The PDK used here is IHP SG13G2 with a modified .lib file: the timing, capacitance and power values were changed, while the .lef, .gds and wire RC files are unchanged. All results below are for the modified .lib, and differ from what the original PDK gives.

## src/rtl/ram_arbiter.sv

```systemverilog
// Two-port arbiter in front of one single-port synchronous RAM.
// Commands are registered onto the RAM port; reads return two edges later.
module ram_arbiter #(
  parameter int DATA_WIDTH     = 8,
  parameter int ADDR_WIDTH     = 12,
  parameter bit FIXED_PRIORITY = 1'b0
) (
  input  logic                  clk,
  input  logic                  reset,
  input  logic                  req0,
  input  logic                  req1,
  input  logic                  we0,
  input  logic                  we1,
  input  logic [ADDR_WIDTH-1:0] addr0,
  input  logic [ADDR_WIDTH-1:0] addr1,
  input  logic [DATA_WIDTH-1:0] wdata0,
  input  logic [DATA_WIDTH-1:0] wdata1,
  output logic                  gnt0,
  output logic                  gnt1,
  output logic                  rvalid0,
  output logic                  rvalid1,
  output logic [DATA_WIDTH-1:0] rdata0,
  output logic [DATA_WIDTH-1:0] rdata1,
  output logic [ADDR_WIDTH-1:0] ram_addr,
  output logic [DATA_WIDTH-1:0] ram_data_in,
  output logic                  ram_we,
  input  logic [DATA_WIDTH-1:0] ram_data_out
);

  logic                  last_grant_q, last_grant_d;
  logic [ADDR_WIDTH-1:0] ram_addr_q, ram_addr_d;
  logic [DATA_WIDTH-1:0] ram_din_q, ram_din_d;
  logic                  ram_we_q, ram_we_d;
  logic                  a_valid_q, a_valid_d;
  logic                  a_owner_q, a_owner_d;
  logic                  b_valid_q, b_valid_d;
  logic                  b_owner_q, b_owner_d;

  logic                  gnt0_c, gnt1_c;
  logic                  xfer, sel1, we_sel;

  // last_grant_q holds the index of the port granted most recently
  always_comb begin
    gnt0_c = 1'b0;
    gnt1_c = 1'b0;
    if (!reset) begin
      if (req0 && req1) begin
        if (FIXED_PRIORITY || last_grant_q)
          gnt0_c = 1'b1;
        else
          gnt1_c = 1'b1;
      end else begin
        gnt0_c = req0;
        gnt1_c = req1;
      end
    end
  end

  assign gnt0   = gnt0_c;
  assign gnt1   = gnt1_c;
  assign sel1   = req1 & gnt1_c;
  assign xfer   = (req0 & gnt0_c) | sel1;
  assign we_sel = sel1 ? we1 : we0;

  always_comb begin
    last_grant_d = last_grant_q;
    ram_addr_d   = ram_addr_q;
    ram_din_d    = ram_din_q;
    ram_we_d     = 1'b0;
    a_valid_d    = 1'b0;
    a_owner_d    = a_owner_q;
    b_valid_d    = a_valid_q;
    b_owner_d    = a_owner_q;
    if (xfer) begin
      last_grant_d = sel1;
      ram_addr_d   = sel1 ? addr1 : addr0;
      ram_din_d    = sel1 ? wdata1 : wdata0;
      ram_we_d     = we_sel;
      a_valid_d    = ~we_sel;
      a_owner_d    = sel1;
    end
  end

  always_ff @(posedge clk or posedge reset) begin
    if (reset) begin
      last_grant_q <= 1'b1;
      ram_addr_q   <= '0;
      ram_din_q    <= '0;
      ram_we_q     <= 1'b0;
      a_valid_q    <= 1'b0;
      a_owner_q    <= 1'b0;
      b_valid_q    <= 1'b0;
      b_owner_q    <= 1'b0;
    end else begin
      last_grant_q <= last_grant_d;
      ram_addr_q   <= ram_addr_d;
      ram_din_q    <= ram_din_d;
      ram_we_q     <= ram_we_d;
      a_valid_q    <= a_valid_d;
      a_owner_q    <= a_owner_d;
      b_valid_q    <= b_valid_d;
      b_owner_q    <= b_owner_d;
    end
  end

  assign ram_addr    = ram_addr_q;
  assign ram_data_in = ram_din_q;
  assign ram_we      = ram_we_q;

  // RAM output is registered, so stage B lines up with valid read data
  assign rvalid0 = b_valid_q & ~b_owner_q;
  assign rvalid1 = b_valid_q & b_owner_q;
  assign rdata0  = ram_data_out;
  assign rdata1  = ram_data_out;

endmodule

```

## config.mk

```make
export PLATFORM = ihp-sg13g2
export DESIGN_NAME = ram_arbiter
export DESIGN_NICKNAME = d
export VERILOG_FILES = /design/src/rtl/ram_arbiter.sv
export SDC_FILE = /design/constraint.sdc
export NUM_CORES = 1
export LEC_CHECK = 0
export ABC_AREA = 1
export BUFFER_PORTS_ARGS = -buffer_cell sg13g2_buf_2
export CAP_MARGIN = 20
export CORE_ASPECT_RATIO = 1.5
export CORE_MARGIN = 25
export CORE_UTILIZATION = 43
export DETAILED_ROUTE_END_ITERATION = 10
export GPL_TIMING_DRIVEN = 0
export HOLD_SLACK_MARGIN = 0.15
export LIB_FILES = /design/modified/sg13g2_stdcell_typ_1p20V_25C.lib
export PLACE_DENSITY_LB_ADDON = 0.05
export SLEW_MARGIN = 10
export SYNTH_ARGS = -nofsm -noshare
export SYNTH_HDL_FRONTEND = slang
export SYNTH_SLANG_ARGS = --single-unit
export TNS_END_PERCENT = 5
```

## constraint.sdc

```tcl
create_clock -name clk -period 0.8 [get_ports clk]
set_input_delay 0.04 -clock clk [delete_from_list [all_inputs] [get_ports clk]]
set_output_delay 0.04 -clock clk [all_outputs]
set_load 0.01 [all_outputs]
```

## ihp-sg13g2_excerpts/config.mk

```make
# Excerpt of ihp-sg13g2/config.mk
# The design's config.mk overrides what is set with ?=.
export DONT_USE_CELLS += \
sg13g2_lgcp_1 \
sg13g2_sighold \
sg13g2_slgcp_1 \
sg13g2_dfrbp_2
export MIN_ROUTING_LAYER    ?= Metal2
export MAX_ROUTING_LAYER    ?= Metal5
```

## ihp-sg13g2_excerpts/tech.lef

```lef
# Excerpt of ihp-sg13g2/lef/sg13g2_tech.lef
LAYER Metal2
  TYPE ROUTING ;
  DIRECTION VERTICAL ;
  PITCH 0.48 ;
  WIDTH 0.20 ;
END Metal2
LAYER Metal3
  TYPE ROUTING ;
  DIRECTION HORIZONTAL ;
  PITCH 0.42 ;
  WIDTH 0.20 ;
END Metal3
LAYER Metal4
  TYPE ROUTING ;
  DIRECTION VERTICAL ;
  PITCH 0.48 ;
  WIDTH 0.20 ;
END Metal4
LAYER Metal5
  TYPE ROUTING ;
  DIRECTION HORIZONTAL ;
  PITCH 0.42 ;
  WIDTH 0.20 ;
END Metal5
# Excerpt of ihp-sg13g2/lef/sg13g2_stdcell.lef
SITE CoreSite
  CLASS CORE ;
  SIZE 0.48 BY 3.78 ;
END CoreSite
```

## ihp-sg13g2_excerpts/setRC.tcl

```tcl
# Excerpt of ihp-sg13g2/setRC.tcl
# Resistance in kohm and capacitance in pF, per um of wire. Final timing uses extracted values instead.
set_layer_rc -layer Metal2 -resistance 2.53519E-03 -capacitance 1.69121E-04
set_layer_rc -layer Metal3 -resistance 1.54329E-03 -capacitance 1.82832E-04
set_layer_rc -layer Metal4 -resistance 6.31424E-04 -capacitance 1.66454E-04
set_layer_rc -layer Metal5 -resistance 6.84051E-04 -capacitance 8.57431E-05
set_wire_rc -signal -resistance 2.07259E-03 -capacitance 1.73072E-04
set_wire_rc -clock -resistance 2.48603E-03 -capacitance 1.44812E-04
```

## ihp-sg13g2_excerpts/modified/cells.lib

```liberty
/* Modified .lib (not the original IHP SG13G2 values) */
/* Excerpt of the modified library that the flow read. It holds, for a selection of cell families,
   the type with the most total area after synthesis of the first run. It also covers part of the
   worst setup path after synthesis of the first run. Some of that path's arcs have their delay
   table, with only the index points near the path's slews and loads. Further tables are examples,
   with their first few index points only. Everything else is left out. */
/* /design/modified/sg13g2_stdcell_typ_1p20V_25C.lib (modified) */
library (sg13g2_stdcell_typ_1p20V_25C) {
  delay_model : table_lookup;
  capacitive_load_unit (1,pf);
  leakage_power_unit : "1pW";
  time_unit : "1ns";
  voltage_unit : "1V";
  nom_voltage : 1.2;
  power_lut_template (POWER_7x7ds1) {
    variable_1 : input_transition_time;
    variable_2 : total_output_net_capacitance;
  }
  lu_table_template (TIMING_DELAY_7x7ds1) {
    variable_1 : input_net_transition;
    variable_2 : total_output_net_capacitance;
  }
  power_lut_template (passive_POWER_7x1ds1) {
    variable_1 : input_transition_time;
  }
  cell (sg13g2_a21oi_2) {
    area : 14.5152;
    cell_leakage_power : 212.92;
    pin (Y) {
      direction : "output";
      function : "!((A1*A2)+B1)";
      timing () {
        related_pin : "A1";
        timing_sense : negative_unate;
        timing_type : combinational;
        cell_rise (TIMING_DELAY_7x7ds1) {
          index_1 ("0.0186, 0.0966, 0.174");
          index_2 ("0.001, 0.0468");
          values ( \
            "0.0307362, 0.128534", \
            "0.0484545, 0.151843", \
            "0.0577725, 0.171375" \
          );
        }
      }
      internal_power () {
        related_pin : "B1";
        rise_power (POWER_7x7ds1) {
          index_1 ("0.0186, 0.0966");
          index_2 ("0.001, 0.0468");
          values ( \
            "0.00396985, 0.00488313", \
            "0.00395757, 0.0044881" \
          );
        }
      }
    }
    pin (A1) {
      direction : "input";
      capacitance : 0.00412726;
    }
    pin (A2) {
      direction : "input";
      capacitance : 0.004317;
    }
    pin (B1) {
      direction : "input";
      capacitance : 0.00400448;
    }
  }
  cell (sg13g2_buf_1) {
    area : 7.2576;
    cell_leakage_power : 78.3251;
    pin (X) {
      direction : "output";
      function : "A";
    }
    pin (A) {
      direction : "input";
      capacitance : 0.00242183;
    }
  }
  cell (sg13g2_buf_2) {
    area : 9.072;
    pin (X) {
      direction : "output";
      function : "A";
      timing () {
        related_pin : "A";
        timing_sense : positive_unate;
        timing_type : combinational;
        cell_fall (TIMING_DELAY_7x7ds1) {
          index_1 ("0.0186, 0.0966");
          index_2 ("0.001, 0.0468, 0.078");
          values ( \
            "0.0518905, 0.104183, 0.13405", \
            "0.0827294, 0.136127, 0.166066" \
          );
        }
      }
    }
    pin (A) {
      direction : "input";
      capacitance : 0.00280261;
    }
  }
  cell (sg13g2_dfrbpq_1) {
    area : 48.9888;
    cell_leakage_power : 372.677;
    pin (Q) {
      direction : "output";
      function : "IQ";
      timing () {
        related_pin : "CLK";
        timing_sense : non_unate;
        timing_type : rising_edge;
        cell_rise (TIMING_DELAY_7x7ds1) {
          index_1 ("0.0186, 0.0966, 0.174");
          index_2 ("0.001, 0.0234, 0.039");
          values ( \
            "0.123486, 0.175029, 0.209249", \
            "0.153168, 0.205165, 0.239476", \
            "0.173446, 0.225348, 0.25965" \
          );
        }
      }
    }
    pin (CLK) {
      direction : "input";
      capacitance : 0.0026312;
      internal_power () {
        rise_power (passive_POWER_7x1ds1) {
          index_1 ("0.0186, 0.0966");
          values ( \
            "0.00640714, 0.00618309" \
          );
        }
      }
    }
    pin (D) {
      direction : "input";
      capacitance : 0.00134864;
    }
    pin (RESET_B) {
      direction : "input";
      capacitance : 0.00483233;
    }
    ff (IQ,IQN) {
      clear : "RESET_B'";
      clocked_on : "CLK";
      next_state : "D";
    }
  }
  cell (sg13g2_inv_1) {
    area : 5.4432;
    cell_leakage_power : 59.853;
    pin (Y) {
      direction : "output";
      function : "!(A)";
      timing () {
        related_pin : "A";
        timing_sense : negative_unate;
        timing_type : combinational;
        cell_rise (TIMING_DELAY_7x7ds1) {
          index_1 ("0.0186, 0.0966");
          index_2 ("0.001, 0.0234");
          values ( \
            "0.0160405, 0.0662196", \
            "0.0310701, 0.0993556" \
          );
        }
      }
    }
    pin (A) {
      direction : "input";
      capacitance : 0.00203589;
    }
  }
  cell (sg13g2_nand2_2) {
    area : 10.8864;
    cell_leakage_power : 126.87;
    pin (Y) {
      direction : "output";
      function : "!(A*B)";
      timing () {
        related_pin : "A";
        timing_sense : negative_unate;
        timing_type : combinational;
        cell_rise (TIMING_DELAY_7x7ds1) {
          index_1 ("0.0186, 0.0966, 0.174");
          index_2 ("0.001, 0.0468, 0.078");
          values ( \
            "0.0173781, 0.0736891, 0.110556", \
            "0.0331261, 0.109949, 0.148095", \
            "0.0407352, 0.138519, 0.18118" \
          );
        }
      }
    }
    pin (A) {
      direction : "input";
      capacitance : 0.00559162;
    }
    pin (B) {
      direction : "input";
      capacitance : 0.00571313;
    }
  }
  cell (sg13g2_nor2_2) {
    area : 10.8864;
    pin (Y) {
      direction : "output";
      function : "!(A+B)";
      timing () {
        related_pin : "A";
        timing_sense : negative_unate;
        timing_type : combinational;
        cell_fall (TIMING_DELAY_7x7ds1) {
          index_1 ("0.0186, 0.0966, 0.174");
          index_2 ("0.001, 0.0234");
          values ( \
            "0.0151327, 0.0325228", \
            "0.0312895, 0.0588582", \
            "0.0403769, 0.0766643" \
          );
        }
      }
      timing () {
        related_pin : "B";
        timing_sense : negative_unate;
        timing_type : combinational;
        cell_rise (TIMING_DELAY_7x7ds1) {
          index_1 ("0.0186, 0.0966");
          index_2 ("0.001, 0.0234, 0.039");
          values ( \
            "0.019879, 0.063563, 0.092784", \
            "0.0330143, 0.0852749, 0.115152" \
          );
        }
      }
    }
    pin (A) {
      direction : "input";
      capacitance : 0.00493282;
    }
    pin (B) {
      direction : "input";
      capacitance : 0.00476367;
    }
  }
  cell (sg13g2_nor2b_2) {
    area : 12.7008;
    cell_leakage_power : 249.695;
    pin (Y) {
      direction : "output";
      function : "!(A+!B_N)";
      internal_power () {
        related_pin : "B_N";
        rise_power (POWER_7x7ds1) {
          index_1 ("0.0186, 0.0966, 0.174");
          index_2 ("0.001, 0.0468");
          values ( \
            "0.00724446, 0.00765674", \
            "0.00712624, 0.00752347", \
            "0.00707504, 0.0074795" \
          );
        }
      }
    }
    pin (A) {
      direction : "input";
      capacitance : 0.0048209;
    }
    pin (B_N) {
      direction : "input";
      capacitance : 0.0022784;
    }
  }
  cell (sg13g2_nor3_1) {
    area : 9.072;
    pin (Y) {
      direction : "output";
      function : "!(A+B+C)";
      timing () {
        related_pin : "B";
        timing_sense : negative_unate;
        timing_type : combinational;
        cell_rise (TIMING_DELAY_7x7ds1) {
          index_1 ("0.0186, 0.0966");
          index_2 ("0.001, 0.0234, 0.039");
          values ( \
            "0.0456504, 0.172906, 0.260435", \
            "0.0617491, 0.191292, 0.279057" \
          );
        }
      }
    }
    pin (A) {
      direction : "input";
      capacitance : 0.00255933;
    }
    pin (B) {
      direction : "input";
      capacitance : 0.00256892;
    }
    pin (C) {
      direction : "input";
      capacitance : 0.00246395;
    }
  }
}
```

# results with the modified .lib
**The excerpt's cells in the synthesized netlist of the first run**

Cells by type:

| cell | count | area of all instances (µm²) |
|---|---|---|
| dfrbpq_1 | 26 | 1273.7 |
| a21oi_2 | 18 | 261.3 |
| nor2b_2 | 18 | 228.6 |
| nor3_1 | 21 | 190.5 |
| inv_1 | 30 | 163.3 |
| buf_1 | 16 | 116.1 |
| buf_2 | 7 | 63.5 |
| nor2_2 | 4 | 43.5 |
| nand2_2 | 1 | 10.9 |
| types not in the excerpt (9) | 74 | 651.4 |
| all cells | 215 | 3002.8 |

**Slew, load and delay along the worst setup path after synthesis of the first run**

No wires, ideal clock.

- Kind: reg2reg
- Clock arrival at the launching flip-flop: 0.0000 ns

Arcs:

| cell | arc | edges | slew at the input (ns) | output load (pF) | cell delay (ns) | arrival at the output (ns) |
|---|---|---|---|---|---|---|
| dfrbpq_1 | CLK to Q | rise to rise | 0.0000 | 0.0091 | 0.1351 | 0.1351 |
| nor2_2 | A to Y | rise to fall | 0.0382 | 0.0131 | 0.0299 | 0.1650 |
| buf_2 | A to X | fall to fall | 0.0222 | 0.0258 | 0.0816 | 0.2466 |
| nor3_1 | B to Y | fall to rise | 0.0439 | 0.0098 | 0.1010 | 0.3477 |
| nor2_2 | A to Y | rise to fall | 0.1029 | 0.0046 | 0.0366 | 0.3843 |
| nor2_2 | B to Y | fall to rise | 0.0221 | 0.0013 | 0.0211 | 0.4054 |

- Data arrival time: 0.4054 ns
- Data required time: 0.7096 ns
- Slack: 0.3041 ns

# results with the modified .lib
==> results of run 1 <==
==> power groups by stage <==
stage	clock network [uW]	registers [uW]	logic [uW]
6_report	487	1160	726
5_1_grt	566	1170	806
4_1_cts	505	1160	717
3_5_place_dp	0	1170	593
3_3_place_gp	0	1160	570
2_1_floorplan	0	1190	293
==> routing by layer <==
metal   up-vias  track usage (%)
Metal5        -                0
Metal4        0                0
Metal3       14            9.416
Metal2      764            19.27
Metal1      962                -
==> per-stage QoR <==
step / TNS (ns) / hold slack [ns] / cell area [um^2] / power [uW]
after detailed placement: -10.58 / 0.1467 / 3892 / 1764
after global routing: -0.01049 / 0.1575 / 4852 / 2544
final: 0 / 0.1487 / 4852 / 2373
after floorplan: 0 / 0.1328 / 3003 / 1484
after global placement: 0 / 0.1459 / 3783 / 1734
after CTS: 0 / 0.1551 / 4830 / 2383
==> kinds of logic after synthesis <==
kind of cell           count (synthesis)
AO/OA/AOI/OAI                         24
buffers and inverters                 74
flip-flops                            26
AND/OR/NAND/NOR                       91
==> path summary, 6_finish.rpt <==
| kind | end |
|---|---|
| worst min register to register | b_valid_q |
| worst max-delay path | ram_data_in[7] |
| max in group asynchronous | ram_addr[0] |
| min in group asynchronous | ram_addr[9] |
| worst min-delay path | ram_we |
| worst max register to register | ram_addr[7] |
==> sequential cells by signal, summed over array words and instances, names as in the netlist <==
register      cells
ram_addr         12
ram_data_in       8
a_owner_q         1
a_valid_q         1
b_owner_q         1
b_valid_q         1
last_grant_q      1
ram_we            1
==> Yosys cell counts, types with 2 or more instances <==
cell | count | share of area, %
buf_2 | 7 | 2.1
dfrbpq_1 | 26 | 42
inv_1 | 30 | 5.4
a21oi_1 | 6 | 1.8
nor2_1 | 21 | 5.1
nor2_2 | 4 | 1.5
buf_1 | 16 | 3.9
buf_8 | 2 | 1.6
nor3_1 | 21 | 6.3
a21oi_2 | 18 | 8.7
nor2b_2 | 18 | 7.6
inv_2 | 17 | 4.1
nor2b_1 | 24 | 7.3
==> worst max-delay path, cell delays in order <==
cell and delay, ns:
dlygate4sd3_1 0.30, buf_2 0.06, inv_1 0.02, nor3_1 0.06, dlygate4sd3_1 0.32, nor2b_1 0.02
a21oi_1 0.04
==> timing repair <==
| item | CTS | global route |
|---|---|---|
| setup endpoints to repair | 26 | 18 |
| hold endpoints to repair | 32 | 0 |
| hold buffers | 50 | 0 |
| pin swaps | 1 | 1 |
| setup buffers | 1 | 2 |
| resized for setup | 7 | 7 |
==> area by class of cell <==
type / instances / share of cell area (%)
clock buffers: 7 / 1.870
multi-input cells: 115 / 24.38
inverters: 48 / 6.283
plain buffers: 26 / 4.974
flip-flops and latches: 26 / 26.25
repair buffers: 152 / 36.24
==> run metrics, run 1 <==
Clk pwr share=roughly 21%; register area=between 0.001 and 0.0015 mm^2; most frequent cells in the layout=buf_2, dlygate4sd3_1, inv_1; Metal4 wire length=approximately 100 um; Sequential Power Share=about half; mux cell area share after synthesis=0%; Total Routed Length=slightly below 9 mm; Main synth FF type=dfrbpq_1; total CTS buffers=5; Int Pwr=about 1700 uW; CP Launch Point=wdata1[7]; minimum clock period=about 0.78 ns; Mapped Cells=between 200 and 250; Crit path required time=roughly 0.87 ns; CTS tree=built; Die Ht=roughly 150 um; wire length on Metal2=5.407 mm; synth-to-layout area growth=61.57%; max-fanout violation count=0; Mapped Avg Cell Area=approximately 14 um^2; first-pass GRT wire length=13.38 mm; DR top layer=Metal4; Hold/Removal Path Class=in -> reg; f_max=approximately 1.3 GHz; largest net degree at the start of global routing=9; hold_sp=req1; Top Ports=95; initial antenna violation count=0; Seq cells post-synth=26; number of max-cap violations=0; PortBufs=between 80 and 90; vias in the first global route=1803; worst-margin pin slew=between 0.2 and 0.25 ns; Final Hold Viols=0; most common cell after layout, fill and taps aside=buf_2; Final GP Congestion=around 0.57; crit share post-route=a little over nine tenths; Final Util=72.94%; reg-to-reg startpoint=last_grant_q; Leak=0.1235 uW; Finish-stage setup viols=0; DR pass1 iterations=4; largest family of logic cells by synthesized area=simple AND/OR/NAND/NOR gates; unrepaired setup endpoints after global routing=yes; Synth Net Count=269; Worst-path clk slew=0.04 ns; # rows=26; Worst slew margin=91.23%; final worst setup slack=0.02340 ns; Longest Clk Path Bufs=2; Final Non-Filler Cells=374; CP arrival=0.85 ns; XOR/XNOR Fraction of Synth Area=0%; complex-gate fraction of the synthesized area=roughly a tenth; crit path launch type=primary input; worst skew pair latency=between 0.15 and 0.2 ns; Worst VDD drop=around 3.3 mV; P_sw=about 670 uW; R2R cell count=7; Simple-Gate Fraction of Synth Area=28.88%; H-tree depth=2; clock sinks=26; die area=approximately 0.018 mm^2; DRC=0; Slew Viols, Final=0; wire per inst=about 24 um; overall via count from detail_route=1740; diode count=0; Die X=around 120 um; wire length on Metal3=3.346 mm; outcome=finished clean; unique cell type count in the Yosys netlist=18; antenna viol nets, final=0; total gr overflow=0; Max Clock Skew=between 0.003 and 0.004 ns; pre-CTS setup slack=-0.5117 ns; synth warn=1; dpl cells=316; Initial Utilization=about 45%; critical-path maximum fanout=1; Power Density=around 490 mW/mm^2; gr usage total=under 10%; sw frac=between 20 and 30%; Gate power share=30.6%; layout cell share with drive strength beyond 1=a little under half; Seq/Total Area, Yosys=a little over two fifths; area of the multi-input gates=0.001183 mm^2; root buffer cell=buf_4; drt initial violations=63; Well Taps=0; fin nets=about 430; DP HPWL=between 6 and 7 mm; critical path type=in -> reg; Core Area=around 0.0067 mm^2; mapped cell area=~0.003 mm^2; hold path depth=5; # fillers=325; reg-to-reg slack, setup=about 0.07 ns; vias per inst=~4.7; crit end category=flip-flop
Note: power is estimated with default switching activity, not from simulation.
==> run 2: changes to the inputs <==
--- a/config.mk
+++ b/config.mk
@@ -10,13 +10,13 @@
 export CAP_MARGIN = 20
 export CORE_ASPECT_RATIO = 1.5
 export CORE_MARGIN = 25
-export CORE_UTILIZATION = 43
+export CORE_UTILIZATION = 51
 export DETAILED_ROUTE_END_ITERATION = 10
 export GPL_TIMING_DRIVEN = 0
 export HOLD_SLACK_MARGIN = 0.15
 export LIB_FILES = /design/modified/sg13g2_stdcell_typ_1p20V_25C.lib
 export PLACE_DENSITY_LB_ADDON = 0.05
-export SLEW_MARGIN = 10
+export SLEW_MARGIN = 40
 export SYNTH_ARGS = -nofsm -noshare
 export SYNTH_HDL_FRONTEND = slang
 export SYNTH_SLANG_ARGS = --single-unit
==> constraint.sdc (replaced) <==
create_clock -name clk -period 0.9 [get_ports clk]
set_input_delay 0.045 -clock clk [delete_from_list [all_inputs] [get_ports clk]]
set_output_delay 0.045 -clock clk [all_outputs]
set_load 0.01 [all_outputs]
# results with the modified .lib
==> run 2 against run 1 <==
Compared with the run above: hold slack improved by 0.0099 ns; clock power down 11%; critical path depth up 2; sequential power is 11% lower; clock skew shrank 0.00081 ns; via count up 4.6%; combinational power shrank 11%; global-route usage grew 1.2 points; wire length grew 5.0%; final area shrank 1.2%; setup slack better by 0.010 ns; non-clock buffer count shrank 3; critical path type unchanged; critical endpoint is now a_valid_q; largest power group unchanged.
==> run metrics, run 2 (same netlist as run 1, synthesis figures left out) <==
outcome=finished clean; Clk pwr share=20.5% (about the same); final hold slack=0.1586 ns (+0.009877 ns); PortBufs=86 (unchanged); Die X=112.7 um (-4.7%); Power Density=441.1 mW/mm^2 (-9.8%); vias per inst=4.906 (+5.4%); Slew Viols, Final=0 (unchanged); DRC=0 (unchanged); Final GP Congestion=0.5624 (-0.78%); wire length on Metal3=3.367 mm (+0.63%); CTS tree=built; crit path launch type=primary input; overall via count from detail_route=1820 (+4.6%); crit share post-route=a little over nine tenths; H-tree depth=2 (unchanged); antenna viol nets, final=0 (unchanged); worst-margin pin slew=0.2129 ns (-0.007069 ns); f_max=approximately 1.2 GHz; most common cell after layout, fill and taps aside=buf_2; CP Cell Sequence=buf_2 > inv_8 > buf_4 > buf_8 > nand2_2 > buf_4 > nor3_1 > nor3_2 > dlygate4sd3_1; synth-to-layout area growth=59.64%; minimum clock period=between 0.8 and 0.9 ns; Slowest cell on crit path=dlygate4sd3_1; Largest register FFs=12 (unchanged); critical-path maximum fanout=8 (+7); Buf+Inv Stages, Crit Path=6 (+2); max-fanout violation count=0 (unchanged); Crit path required time=0.97 ns (+0.10 ns); sw frac=28.59% (+0.33 points); P_sw=604.6 uW (-9.8%); fin nets=425 (-0.70%); Die Ht=144.0 um (-5.5%); most frequent cells in the layout=buf_2, dlygate4sd3_1, inv_1; Worst slew margin=91.51% (+0.28 points); vias in the first global route=1828 (+1.4%); initial antenna violation count=0 (unchanged); drt initial violations=129 (+100%); Well Taps=0 (unchanged); Initial Utilization=53.46% (+8.3 points); wire length on Metal2=5.671 mm (+4.9%); number of max-cap violations=0 (unchanged); Leak=0.08104 uW (-34%); largest net degree at the start of global routing=9 (unchanged); Sequential Power Share=48.8% (about the same); final worst setup slack=0.03340 ns (+0.01001 ns); unrepaired setup endpoints after global routing=no; DR top layer=Metal4; Gate power share=30.7% (about the same); first-pass GRT wire length=13.67 mm (+2.1%); clock sinks=26 (unchanged); Metal4 wire length=261 um (+150%); Int Pwr=1510 uW (-11%); Top Ports=95 (unchanged); Core Area=0.005617 mm^2 (-16%); layout cell share with drive strength beyond 1=45.01% (-0.44 points); Hold/Removal Path Class=in -> async; wire per inst=25.06 um (+5.8%); DP HPWL=6.403 mm (-3.7%); worst stage delay on the critical path=0.32 ns (about the same); critical path type=in -> reg; Finish-stage setup viols=0 (unchanged); pre-CTS setup slack=-0.2903 ns (+0.2214 ns); # rows=24 (-7.7%); CP top delay family=buffers and inverters; diode count=0 (unchanged); total gr overflow=0 (unchanged); Worst-path clk slew=0.04 ns (about the same); worst skew pair latency=0.17 ns (about the same); critical path's most frequent cell=buf_4; Total Routed Length=9.299 mm (+5.0%); crit end category=flip-flop; die area=0.01622 mm^2 (-10%); Longest Clk Path Bufs=2 (unchanged); Final Hold Viols=0 (unchanged); total CTS buffers=5 (unchanged); Final Util=85.34% (+12 points); setup_tns=0 ns (unchanged); Worst VDD drop=7.647 mV (+130%); Max Clock Skew=0.003068 ns (-0.0008117 ns); gr usage total=8.066% (+1.2 points); DR pass1 iterations=4 (unchanged); CP arrival=0.94 ns (+0.09 ns); root buffer cell=buf_4
## run 2: changes by cell type in the layout (fill, tap and decap cells not counted)
cell,delta
buf_1,+1
buf_2,+1
buf_4,-4
dlygate4sd3_1,-1
## run 2: power by group through the flow
stage          registers (uW)  clock network (uW)  logic [uW]
4_1_cts                  1030                 448         634
2_1_floorplan            1060                   0         261
6_report                 1030                 434         649
5_1_grt                  1040                 492         716
3_3_place_gp             1030                   0         503
3_5_place_dp             1040                   0         523
## run 2: final timing paths
kind | start | end | slack, ns | cells past startpoint
max in group asynchronous | reset | ram_addr[10] | 0.61 | 3
min reg2reg | a_valid_q | b_valid_q | 0.16 | 0
min | reset | ram_data_in[7] | 0.16 | 3
max | reset | a_valid_q | 0.03 | 9
max reg2reg | last_grant_q | a_valid_q | 0.07 | 5
min in group clk | a_valid_q | b_valid_q | 0.16 | 0
## run 2: layout make-up
type	instances	area [um^2]
Clock buffer	7	90.72
Sequential cell	26	1274
Fill cell	206	823.7
Inverter	48	304.8
Timing Repair Buffer	149	1700
Buffer	26	241.3
Multi-Input combinational cell	115	1183
## run 2: through the flow
step | total power [uW] | instance area (um^2) | std cells
2_1_floorplan | 1319 | 3003 | 215
3_3_place_gp | 1537 | 3783 | 301
3_5_place_dp | 1561 | 3885 | 315
4_1_cts | 2111 | 4779 | 370
5_1_grt | 2251 | 4794 | 371
6_report | 2115 | 4794 | 371
## run 2: routing by layer
layer | GRT usage (%) | vias to the layer above
Metal2 | 23.68 | 814
Metal1 | - | 957
Metal4 | 0 | 0
Metal5 | 0 | -
Metal3 | 10.35 | 49
## run 2: tightest hold or removal path, cell delays in order
cell   delay, ns
buf_2       0.07
inv_8       0.02
buf_4       0.10
## run 2: what timing repair did
action                     CTS  global route
hold endpoints to repair    24             0
gates resized for setup      5             1
setup buffers                0             1
setup endpoints to repair   16             2
pin swaps                    0             1
hold buffers                48             0
